File: src/rtl/moa_ctrl_pkg.sv
// Shared types and sizing constants for the multi-operand sum controller.
// No logic; imported by the controller and its four-slot adder.
package moa_ctrl_pkg;

    typedef enum logic [1:0] {
        COLLECT = 2'd0,
        ADD     = 2'd1,
        DONE    = 2'd2
    } state_t;

    localparam int OP_W      = 4;
    localparam int NUM_SLOTS = 4;
    localparam int SUM4_W    = 7;
    localparam int CNT_W     = 7;

endpackage

File: src/rtl/multiple_operand_adder_4x4.sv
// Four-input unsigned adder of 4-bit operands into a 7-bit sum.
// Latency: combinational. Backpressure: none, pure datapath.
module multiple_operand_adder_4x4
    import moa_ctrl_pkg::*;
(
    input  logic [OP_W-1:0]   x,
    input  logic [OP_W-1:0]   y,
    input  logic [OP_W-1:0]   z,
    input  logic [OP_W-1:0]   w,
    output logic [SUM4_W-1:0] sum
);

    assign sum = SUM4_W'(x) + SUM4_W'(y) + SUM4_W'(z) + SUM4_W'(w);

endmodule

File: src/rtl/multi_operand_sum_ctrl.sv
// Collects 4-bit operands four slots at a time, accumulates them, and reports sum and count per set.
// Latency: result valid 2 cycles after the terminating operand. Backpressure: in_ready low in ADD/DONE; result held until out_ready.
// Optional MOA_CTRL_STATS_EN: saturating completed-set counter on set_count (constant 0 otherwise).
module multi_operand_sum_ctrl
    import moa_ctrl_pkg::*;
#(
    parameter int MAX_OPS = 16,
    parameter int OUT_W   = 4 + $clog2(MAX_OPS)
) (
    input  logic              clk,
    input  logic              rst,
    input  logic              in_valid,
    input  logic [OP_W-1:0]   in_data,
    input  logic              in_last,
    output logic              in_ready,
    output logic              out_valid,
    output logic [OUT_W-1:0]  out_sum,
    output logic [CNT_W-1:0]  out_cnt,
    input  logic              out_ready,
    output logic [15:0]       set_count
);

    localparam logic [CNT_W-1:0] LAST_CNT = CNT_W'(MAX_OPS - 1);
    localparam logic [1:0]       LAST_IDX = 2'(NUM_SLOTS - 1);

    state_t              r_state;
    logic [OP_W-1:0]     r_slot [NUM_SLOTS];
    logic [1:0]          r_slot_idx;
    logic [CNT_W-1:0]    r_op_cnt;
    logic [OUT_W-1:0]    r_acc;
    logic                r_term;
    logic                r_in_ready;
    logic                r_out_valid;
    logic [OUT_W-1:0]    r_out_sum;
    logic [CNT_W-1:0]    r_out_cnt;

    logic                w_in_hs;
    logic                w_last_op;
    logic                w_end_group;
    logic [SUM4_W-1:0]   w_sum4;
    logic [OUT_W-1:0]    w_acc_next;

    multiple_operand_adder_4x4 u_add4 (
        .x   (r_slot[0]),
        .y   (r_slot[1]),
        .z   (r_slot[2]),
        .w   (r_slot[3]),
        .sum (w_sum4)
    );

    assign w_in_hs     = in_valid && r_in_ready;
    assign w_last_op   = (r_op_cnt == LAST_CNT);
    assign w_end_group = (r_slot_idx == LAST_IDX) || in_last || w_last_op;
    assign w_acc_next  = r_acc + OUT_W'(w_sum4);

    always_ff @(posedge clk) begin
        if (rst) begin
            r_state     <= COLLECT;
            r_slot_idx  <= '0;
            r_op_cnt    <= '0;
            r_acc       <= '0;
            r_term      <= 1'b0;
            r_in_ready  <= 1'b1;
            r_out_valid <= 1'b0;
            r_out_sum   <= '0;
            r_out_cnt   <= '0;
            for (int i = 0; i < NUM_SLOTS; i++) r_slot[i] <= '0;
        end else begin
            unique case (r_state)
                COLLECT: begin
                    if (w_in_hs) begin
                        r_slot[r_slot_idx] <= in_data;
                        r_slot_idx         <= r_slot_idx + 2'd1;
                        r_op_cnt           <= r_op_cnt + 7'd1;
                        // Reaching MAX_OPS ends the set even without in_last.
                        r_term             <= in_last || w_last_op;
                        if (w_end_group) begin
                            r_state    <= ADD;
                            r_in_ready <= 1'b0;
                        end
                    end
                end
                ADD: begin
                    r_acc      <= w_acc_next;
                    r_slot_idx <= '0;
                    for (int i = 0; i < NUM_SLOTS; i++) r_slot[i] <= '0;
                    if (r_term) begin
                        r_state     <= DONE;
                        r_out_valid <= 1'b1;
                        r_out_sum   <= w_acc_next;
                        r_out_cnt   <= r_op_cnt;
                    end else begin
                        r_state    <= COLLECT;
                        r_in_ready <= 1'b1;
                    end
                end
                DONE: begin
                    if (out_ready) begin
                        r_state     <= COLLECT;
                        r_acc       <= '0;
                        r_op_cnt    <= '0;
                        r_term      <= 1'b0;
                        r_out_valid <= 1'b0;
                        r_in_ready  <= 1'b1;
                    end
                end
                default: begin
                    r_state    <= COLLECT;
                    r_in_ready <= 1'b1;
                end
            endcase
        end
    end

    assign in_ready  = r_in_ready;
    assign out_valid = r_out_valid;
    assign out_sum   = r_out_sum;
    assign out_cnt   = r_out_cnt;

`ifdef MOA_CTRL_STATS_EN
    logic        w_out_hs;
    logic [15:0] r_set_count;

    assign w_out_hs = r_out_valid && out_ready;

    always_ff @(posedge clk) begin
        if (rst) begin
            r_set_count <= '0;
        end else if (w_out_hs && (r_set_count != 16'hFFFF)) begin
            r_set_count <= r_set_count + 16'd1;
        end
    end

    assign set_count = r_set_count;
`else
    assign set_count = '0;
`endif

endmodule

File: config.mk
export PLATFORM = ihp-sg13g2
export DESIGN_NAME = multi_operand_sum_ctrl
export DESIGN_NICKNAME = d
export VERILOG_FILES = /design/src/rtl/moa_ctrl_pkg.sv /design/src/rtl/multiple_operand_adder_4x4.sv /design/src/rtl/multi_operand_sum_ctrl.sv
export SDC_FILE = /design/constraint.sdc
export NUM_CORES = 1
export LEC_CHECK = 0
export BUFFER_PORTS_ARGS = -buffer_cell sg13g2_buf_2
export CORE_ASPECT_RATIO = 0.7
export CORE_MARGIN = 20
export CORE_UTILIZATION = 50
export DETAILED_ROUTE_END_ITERATION = 8
export PLACE_DENSITY = 0.78
export SYNTH_ARGS = -nofsm -noshare
export SYNTH_HDL_FRONTEND = slang
export SYNTH_HIERARCHICAL = 1
export SYNTH_SLANG_ARGS = --single-unit
File: constraint.sdc
create_clock -name clk -period 2.4 [get_ports clk]
set_clock_uncertainty 0.2 [all_clocks]
set_input_delay 0 -clock clk [delete_from_list [all_inputs] [get_ports clk]]
set_output_delay 0 -clock clk [all_outputs]
set_load 0.01 [all_outputs]
; ---- After elaboration in Yosys (flattened, before gate mapping)
; Memory sizes are Yosys's and may differ from the RTL's.
; Index checks and enable logic that the tools add are counted.
[totals]
romBits = 0
mem_count = 1
latchBits = 0
ram_bits = 16
ff_bits = 37
input_bits = 9
[op_classes]
reduce_logical = 16
mux = 38
n_eq_ne = 9
addsub = 6
mul = 0
div = 0
shifts = 0
bitwise_logic = 4
order_cmp = 0
[memory_table]
columns = memory, words, width, read_ports, rd_clocked_by_memory_dff, wr, line_no
row1 = r_slot, 4, 4, 4, 0, 4, multi_operand_sum_ctrl.sv:27  ; logic [OP_W-1:0] r_slot [NUM_SLOTS];
[ops]
columns = op, count
row1 = two-way mux 4 bit, 5
row2 = two-way mux 1 bit, 17
row3 = case mux 8 bit (2 select lines), 1
row4 = adder 7 x 4 -> 7 bit, 2
row5 = two-way mux 7 bit, 2
row6 = case mux 7 bit (2 select lines), 1
row7 = two-way mux 2 bit, 6
row8 = "inequality test 2 bit, second input constant", 5
row9 = AND reduction 3 bit, 3
row10 = adder 8 x 7 -> 8 bit, 1
row11 = two-way mux 8 bit, 1
row12 = "adder 7 x 1 -> 7 bit, second input constant", 1
row13 = "== test 7 x 4 -> 1 bit, second input constant", 1
row14 = case mux 2 bit (3 select lines), 1
row15 = AND reduction 2 bit, 3
row16 = nonzero test 2 bit, 3
row17 = adder 4 x 4 -> 5 bit, 1
row18 = "== test 2 bit, second input constant", 2
row19 = bitwise OR 1 bit, 4
row20 = case mux 1 bit (2 select lines), 2
row21 = case mux 2 bit (2 select lines), 1
row22 = AND reduction 4 bit, 1
row23 = OR reduction 4 bit, 1
row24 = logical OR 1 bit, 3
row25 = 5 further kinds, 5

; ---- Logic depth before layout (Yosys ltp)
; Gate-level depths: netlist of run 1.
[logic_depth]
word_depth = 7
mapped_depth = 13
ltp_nobuf = 13

; ---- Hierarchy
; Netlist of run 1, hierarchy kept.
[modules_own_cells]
columns = module, n_inst, area_per_inst_um2, cells_each
row1 = multi_operand_sum_ctrl, 1, 5129.0, 338
row2 = multiple_operand_adder_4x4, 1, 727.5, 67

; ---- Least setup slack after synthesis of run 1
; No wires, ideal clock.
[synth_path]
path_type = register to register
startpoint = mem r_slot[1][1]
endpoint = reg r_out_sum[6] (netlist: out_sum[6])
t_required_ns = 2.076
path_slack_ns = 0.262
path_stages_with_launch = 13
setup_time_ns = 0.124
arrival_ns = 1.814
period_less_slack_ns = 2.138
path_buffers = 0
path_cell_list = dfrbpq_1 > or2_1 > a221oi_1 > nor2_1 > xnor2_1 > xnor2_1 > xnor2_1 > nor2_1 > nor2b_1 > a21o_1 > nand4_1 > xor2_1 > a21oi_1
[synth_lines]
columns = element, line_no
row1 = from (decl), multi_operand_sum_ctrl.sv:27
row2 = to (signal assigned), multi_operand_sum_ctrl.sv:90  ; r_out_sum <= w_acc_next;
row3 = to (decl), multi_operand_sum_ctrl.sv:34  ; logic [OUT_W-1:0] r_out_sum;

==> impl_metrics.ini, run 1 <==
[drt]
drt_iter0_drc = 105
final_antenna_net_count = 0
routedWlPerCell_um = 20.42
mean_number_of_vias_per_cell = 5.606
drt_drc_violations_left = 0
routed_wl_mm = 10.35
detailroute.via_count = 2842
detailedRoute.firstPassIterationCount = 4

[worst_setup_path]
worstPathCellList = a22oi_1 -> o21ai_1 -> a21o_1 -> nand3_1 -> a21oi_2 -> a21o_2 -> xor2_1 -> a22oi_1 -> o21ai_1 -> a21o_1 -> nand4_1 -> xor2_1 -> a21oi_1
worst-setup-path-type = reg -> reg
critical_path.slowest_cell = dfrbpq_2
cp_num_buf_inv = 0
critPathMaxFanout = 4
timing.critical_path.slowest_cell_delay_ns = 0.22
critical_path_arrival_ns = 2.13
worst_ep_required_time_ns = 2.31
timing.critical_path.max_delay_family = compound AO/OA/AOI/OAI gates
worst_setup_path_start_kind = flip-flop
capturing_element_type_of_the_critical_path = flip-flop

[timing]
fmax_ghz = 0.4505
hold_viol = 0
hold_slack_ns = 0.06282
final-max-slew-violation-count = 0
finalWorstPathRequiredPeriod_ns = 2.220
fanout_violations = 0
worst-slew-pin-transition_ns = 0.3964
maxSlewHeadroom_pct = 84.19
post-route-worst-setup-slack_ns = 0.1800
setup_tns_ns = 0
setup-violations-final = 0
min_period_over_period_pct = 92.50

[placed_design]
detailed_place.area_um2 = 6452
pre_cts_ws_ns = 0.1150
place.gp.congestion = 0.4972
numPortBuffers = 25
post-dp-hpwl_mm = 8.037

[global_routing]
number_of_global_route_vias_before_repair = 2965
globalRoute.totalOverflow = 0
antenna_found_initial = 0
pin_count_of_the_biggest_net_entering_global_routing = 9
wire_length_of_the_first_global_routing_pass_mm = 17.19
grt.total_usage_pct = 6.590

[logic_synthesis]
synth.yosys.seq_area_share_pct = 44.33
yosys_warnings = 4
synthFlopType = dfrbpq_1
synth_area_per_cell_um2 = 14.46
yosys.cell_types.count = 33
synth_cells = 405
synth.ff_latch_count = 53
synthesis.area_um2 = 5857

[clocking]
clkLatencyLatePin_ns = 0.24
cts_made_buffers = 9
cts.reportedPaths.clkPinSlew_ns = 0.05
cts_sinks = 53
clock_tree_from_tritoncts = done
total_number_of_h_tree_levels = 3
clock_tree.buffer_depth = 2
ctsRootBufferMaster = buf_4

[final_layout]
final-seq-area_um2 = 2604
syn2layout_area_growth_pct = 15.99
num-nets-final = 515
multiInputGateArea_um2 = 2934
final_design_area_no_fill_um2 = 6793
drive_gt1_share_pct = 9.467
layout.filler_cells = 626
antenna-diode-count = 0

[floorplan]
starting_utilization_of_the_core_area_pct = 52.17
io_pins = 42
die_w_um = 169.4
design.core.area_um2 = 11230
row_count = 23
die-height_um = 130.6
die_area_um2 = 22110
tap-cell-count = 0

[worst_hold_path]
min_path_type = in -> reg

[power_and_ir_drop]
p_leak_nw = 299.3
worst_ir_drop_vdd_uv = 3026
p_per_area_nw_per_um2 = 260.4

[run_status]
run_status = finished clean

[job]
timing.max_cap.violations = 0
path summary, 6_finish.rpt:
check	start	end	slack [ns]	depth (start not counted)
setup reg to reg	r_slot[0][0]$_SDFFCE_PN0P_	out_sum[6]$_SDFFE_PP0P_	0.18	13
hold reg to reg	out_sum[2]$_SDFFE_PP0P_	out_sum[2]$_SDFFE_PP0P_	0.10	2
hold / removal	rst	r_slot_idx[0]$_SDFFE_PP0P_	0.06	3
setup / recovery	r_slot[0][0]$_SDFFCE_PN0P_	out_sum[6]$_SDFFE_PP0P_	0.18	13
cell usage after synthesis, types with 3 or more instances:
cell type / n / area share (%)
nand2_1: 62 / 7.7
nand3_1: 16 / 2.5
xnor2_1: 23 / 5.7
and2_1: 11 / 1.7
nor2_1: 34 / 4.2
and3_1: 3 / 0.65
a22oi_1: 10 / 1.9
a21o_1: 8 / 1.7
a21oi_1: 36 / 5.6
or2_1: 6 / 0.93
or3_1: 3 / 0.65
nor2b_1: 5 / 0.77
dfrbpq_1: 53 / 44
and4_1: 3 / 0.74
nor3_1: 7 / 1.1
buf_1: 28 / 3.5
nand3b_1: 5 / 1.1
xor2_1: 11 / 2.7
inv_1: 16 / 1.5
nand4_1: 5 / 0.93
o21ai_1: 44 / 6.8
layout make-up:
| type | instances | share of cell area [%] |
|---|---|---|
| inverters | 16 | 1.282 |
| flip-flops and latches | 53 | 38.33 |
| clock buffers | 9 | 1.923 |
| clock inverters | 3 | 0.2404 |
| multi-input cells | 303 | 43.19 |
| repair buffers | 53 | 7.559 |
| tie cells | 70 | 7.479 |
state kept, by name (all words and copies together), names as in the netlist:
signal	flops
in_ready	1
out_cnt	7
out_sum	8
out_valid	1
r_acc	8
r_op_cnt	7
r_slot	16
r_slot_idx	2
r_state	2
r_term	1
where the power goes:
part           total (mW)  switching [mW]  internal [mW]
combinational       0.183           0.114         0.0685
clock               0.340           0.197          0.142
sequential           1.25          0.0213           1.22
cells in the final DEF (no fill, tap or decap), types with 3 or more instances in the layout:
cell type / count
buf_2: 26
xor2_1: 11
tielo: 17
o21ai_1: 44
a22oi_1: 10
nand3_1: 16
a21oi_1: 36
dlygate4sd3_1: 9
buf_4: 9
nand4_1: 5
nand2_1: 62
nor2_1: 34
xnor2_1: 23
and3_1: 3
nor3_1: 6
and2_1: 11
inv_1: 19
nor2b_1: 5
dfrbpq_2: 4
or3_1: 3
tiehi: 53
a21o_1: 7
and4_1: 3
or2_1: 6
buf_1: 18
dfrbpq_1: 49
nand3b_1: 5
worst register-to-register path, stage by stage, from the launching register on:
cell and delay [ns]:
dfrbpq_2 0.22, a22oi_1 0.09, o21ai_1 0.18, a21o_1 0.18
nand3_1 0.11, a21oi_2 0.11, a21o_2 0.13, xor2_1 0.15
a22oi_1 0.10, o21ai_1 0.11, a21o_1 0.10, nand4_1 0.19
xor2_1 0.15, a21oi_1 0.08
per-stage QoR:
step                      cells  util (%)  power (mW)
final                       507     60.51       1.769
after global routing        507     60.51       1.833
after CTS                   503     60.09       1.772
after detailed placement    482     57.48       1.430
after global placement      482     57.48       1.423
after floorplan             472         -       1.391
what timing repair did:
action                                  CTS  global route
endpoints found under the setup margin    0             7
hold buffers                              9             0
hold endpoints to repair                 29             0
setup buffers                             0             4
gates resized for setup                   0             6
per-layer routing:
metal   wire [um]  share of wire, %  vias up  GRT usage (%)
Metal1          -                 -     1526              -
Metal2       5495                53     1259          15.64
Metal3       4624                45       57          11.20
Metal4        232               2.2        0              0
Metal5          0                 0        -              0
kinds of logic after synthesis:
family                    Yosys count  share of synthesized area, %
and+or+nand+nor                   166                         24.29
AOI/OAI and AO/OA                 103                         17.22
DFF                                53                         44.33
buffers and inverters              46                         5.360
xor gates and xnor gates           34                         8.427
other                               3                        0.3718
Note: power is estimated with default switching activity, not from simulation.
==> run 2, diff against run 1 <==
clock period = 2.1 ns   (was 2.4 ns; I/O delays follow)
==> run 2 against run 1 <==
Net effect: routed wire length is 7.6% higher; power up 16%; highest routed layer unchanged; clock power is 14% higher; die area unchanged; largest cell class unchanged; non-clock buffer count is 57 higher; count of clock-buffer cells in the layout unchanged; maximum frequency is 1.8% lower; the run now ends with setup timing unresolved; flip-flop and latch count unchanged; cell count grew 11%; critical path type unchanged; final area rose by 6.6%; sequential power increased by 14%.
==> impl_metrics.ini, run 2 (synthesis gave the netlist of run 1 again) <==
[run_status]
run_status = complete, but fails checks
violations = setup timing

[clocking]
clkLatencyLatePin_ns = 0.24
clock_tree.buffer_depth = 2
clock_tree_from_tritoncts = done
cts_sinks = 53
cts.reportedPaths.clkPinSlew_ns = 0.05
cts_made_buffers = 9
ctsRootBufferMaster = buf_4
total_number_of_h_tree_levels = 3

[timing]
fanout_violations = 0
setup-violations-final = 12
min_period_over_period_pct = 107.7
finalWorstPathRequiredPeriod_ns = 2.261
hold_slack_ns = 0.1035
post-route-worst-setup-slack_ns = -0.1611
fmax_ghz = 0.4423
hold_viol = 0
maxSlewHeadroom_pct = 85.16
grt_setup_unrepaired = yes
final-max-slew-violation-count = 0
worst-slew-pin-transition_ns = 0.3721

[drt]
mean_number_of_vias_per_cell = 5.443
detailroute.via_count = 3070
routed_wl_mm = 11.14
detailedRoute.firstPassIterationCount = 4
routedWlPerCell_um = 19.75
drt_iter0_drc = 158
drt_drc_violations_left = 0
final_antenna_net_count = 0

[global_routing]
antenna_found_initial = 0
wire_length_of_the_first_global_routing_pass_mm = 17.92
pin_count_of_the_biggest_net_entering_global_routing = 9
number_of_global_route_vias_before_repair = 2998
globalRoute.totalOverflow = 0
grt.total_usage_pct = 6.858

[worst_setup_path]
timing.critical_path.slowest_cell_delay_ns = 0.22
r2r_end = out_sum[6]$_SDFFE_PP0P_
ff2ff_setup_slack_ns = -0.16
critical_path_arrival_ns = 2.18
timing.critical_path.max_delay_family = compound AO/OA/AOI/OAI gates
worstReg2RegStart = r_slot[1][1]$_SDFFCE_PN0P_
worstPathCellList = buf_1 -> and2_1 -> a221oi_1 -> buf_2 -> nor3_1 -> a21oi_1 -> a21oi_1 -> nor2b_2 -> a21o_1 -> a22oi_1 -> o21ai_1 -> a21o_1 -> nand4_1 -> buf_2 -> xor2_1 -> a21oi_1
critical_path.slowest_cell = dfrbpq_2
worst_setup_path_start_kind = flip-flop
critPathMaxFanout = 6
cp_num_buf_inv = 3
capturing_element_type_of_the_critical_path = flip-flop
reg2reg_depth = 16
worst-setup-path-type = reg -> reg
worst_ep_required_time_ns = 2.01
cp_common_cell = a21oi_1

[final_layout]
utilization_pct = 64.52
final_design_area_no_fill_um2 = 7243
drive_gt1_share_pct = 10.11
num-nets-final = 572
final_common_cell = buf_1
layout.cells.most_common_list = buf_1, nand2_1, tiehi, dfrbpq_1, o21ai_1
syn2layout_area_growth_pct = 23.67
max_flop_register = r_slot
antenna-diode-count = 0
largest_reg_flops = 16

[power_and_ir_drop]
p_leak_nw = 280.8
p_per_area_nw_per_um2 = 284.4
finalPower_mw = 2.060
worst_ir_drop_vdd_uv = 4402

[placed_design]
numPortBuffers = 25
detailed_place.area_um2 = 6741
place.gp.congestion = 0.4971
post-dp-hpwl_mm = 8.415

[floorplan]
tap-cell-count = 0
io_pins = 42
starting_utilization_of_the_core_area_pct = 52.17
design.core.area_um2 = 11230
die-height_um = 130.6
die_w_um = 169.4
row_count = 23
die_area_um2 = 22110

[job]
timing.max_cap.violations = 0

[worst_hold_path]
min_from = out_cnt[0]$_SDFFE_PP0P_
hold_path_depth = 2
min_path_type = reg -> reg
whs_endpoint = out_cnt[0]$_SDFFE_PP0P_
run 2: changes by cell type in the layout (fill, tap and decap cells not counted), sizes merged:
| cell | previous run | this run |
|---|---|---|
| buf | 53 | 110 |
run 2: how the worst max path moves through the flow:
stage / start / end / slack, ns / depth (start not counted)
6_report: r_slot[1][1]$_SDFFCE_PN0P_ / out_sum[6]$_SDFFE_PP0P_ / -0.16 / 16
5_1_grt: r_slot[0][1]$_SDFFCE_PN0P_ / out_sum[6]$_SDFFE_PP0P_ / -0.30 / 16
4_1_cts: r_slot[1][1]$_SDFFCE_PN0P_ / out_sum[6]$_SDFFE_PP0P_ / -0.10 / 13
3_5_place_dp: r_slot[1][1]$_SDFFCE_PN0P_ / out_sum[6]$_SDFFE_PP0P_ / -0.14 / 13
3_3_place_gp: r_slot[1][1]$_SDFFCE_PN0P_ / out_sum[6]$_SDFFE_PP0P_ / -0.01 / 14
2_1_floorplan: r_slot[1][1]$_SDFFCE_PN0P_ / out_sum[6]$_SDFFE_PP0P_ / 0.00004 / 12
run 2: through the flow:
| step | setup TNS (ns) | setup slack (ns) | std cells |
|---|---|---|---|
| after floorplan | 0 | 0.00003586 | 472 |
| after global placement | -0.01725 | -0.01157 | 520 |
| after detailed placement | -0.9517 | -0.1420 | 520 |
| after CTS | -0.6876 | -0.1007 | 558 |
| after global routing | -3.054 | -0.2985 | 564 |
| final | -1.358 | -0.1611 | 564 |
run 2: what timing repair did:
action / in CTS / in global routing
setup buffers: 17 / 7
gates resized for setup: 8 / 4
setup endpoints to repair: 10 / 12
endpoints found under the hold margin: 35 / 0
hold buffers: 9 / 0
pin swaps: 20 / 12
run 2: metal layers:
metal / up-vias / global-route usage [%] / routed length (um)
Metal5: - / 0 / 0
Metal4: 0 / 0 / 352
Metal3: 89 / 10.66 / 4778
Metal2: 1341 / 17.56 / 6009
Metal1: 1640 / - / -
run 2: final cells by class:
class                      count  area (um2)
fill                         578        3983
multi-input combinational    303        2957
clock inverter                 3       16.33
inverter                      16       87.09
clock buffer                   9       130.6
timing repair buffer         110       939.9
tie                           70       508.0
sequential                    53        2604
run 2: power breakdown:
| part | total, mW | internal (mW) | switching (mW) |
|---|---|---|---|
| registers | 1.42 | 1.40 | 0.0206 |
| clock network | 0.388 | 0.163 | 0.225 |
| logic | 0.251 | 0.102 | 0.149 |
| total | 2.06 | 1.66 | 0.395 |
run 2: worst min-delay path: cells and delay by family (launching register included):
| family | cells | cell delay [ns] |
|---|---|---|
| compound gates | 1 | 0.05 |
| flops | 1 | 0.18 |
| simple gates | 1 | 0.04 |
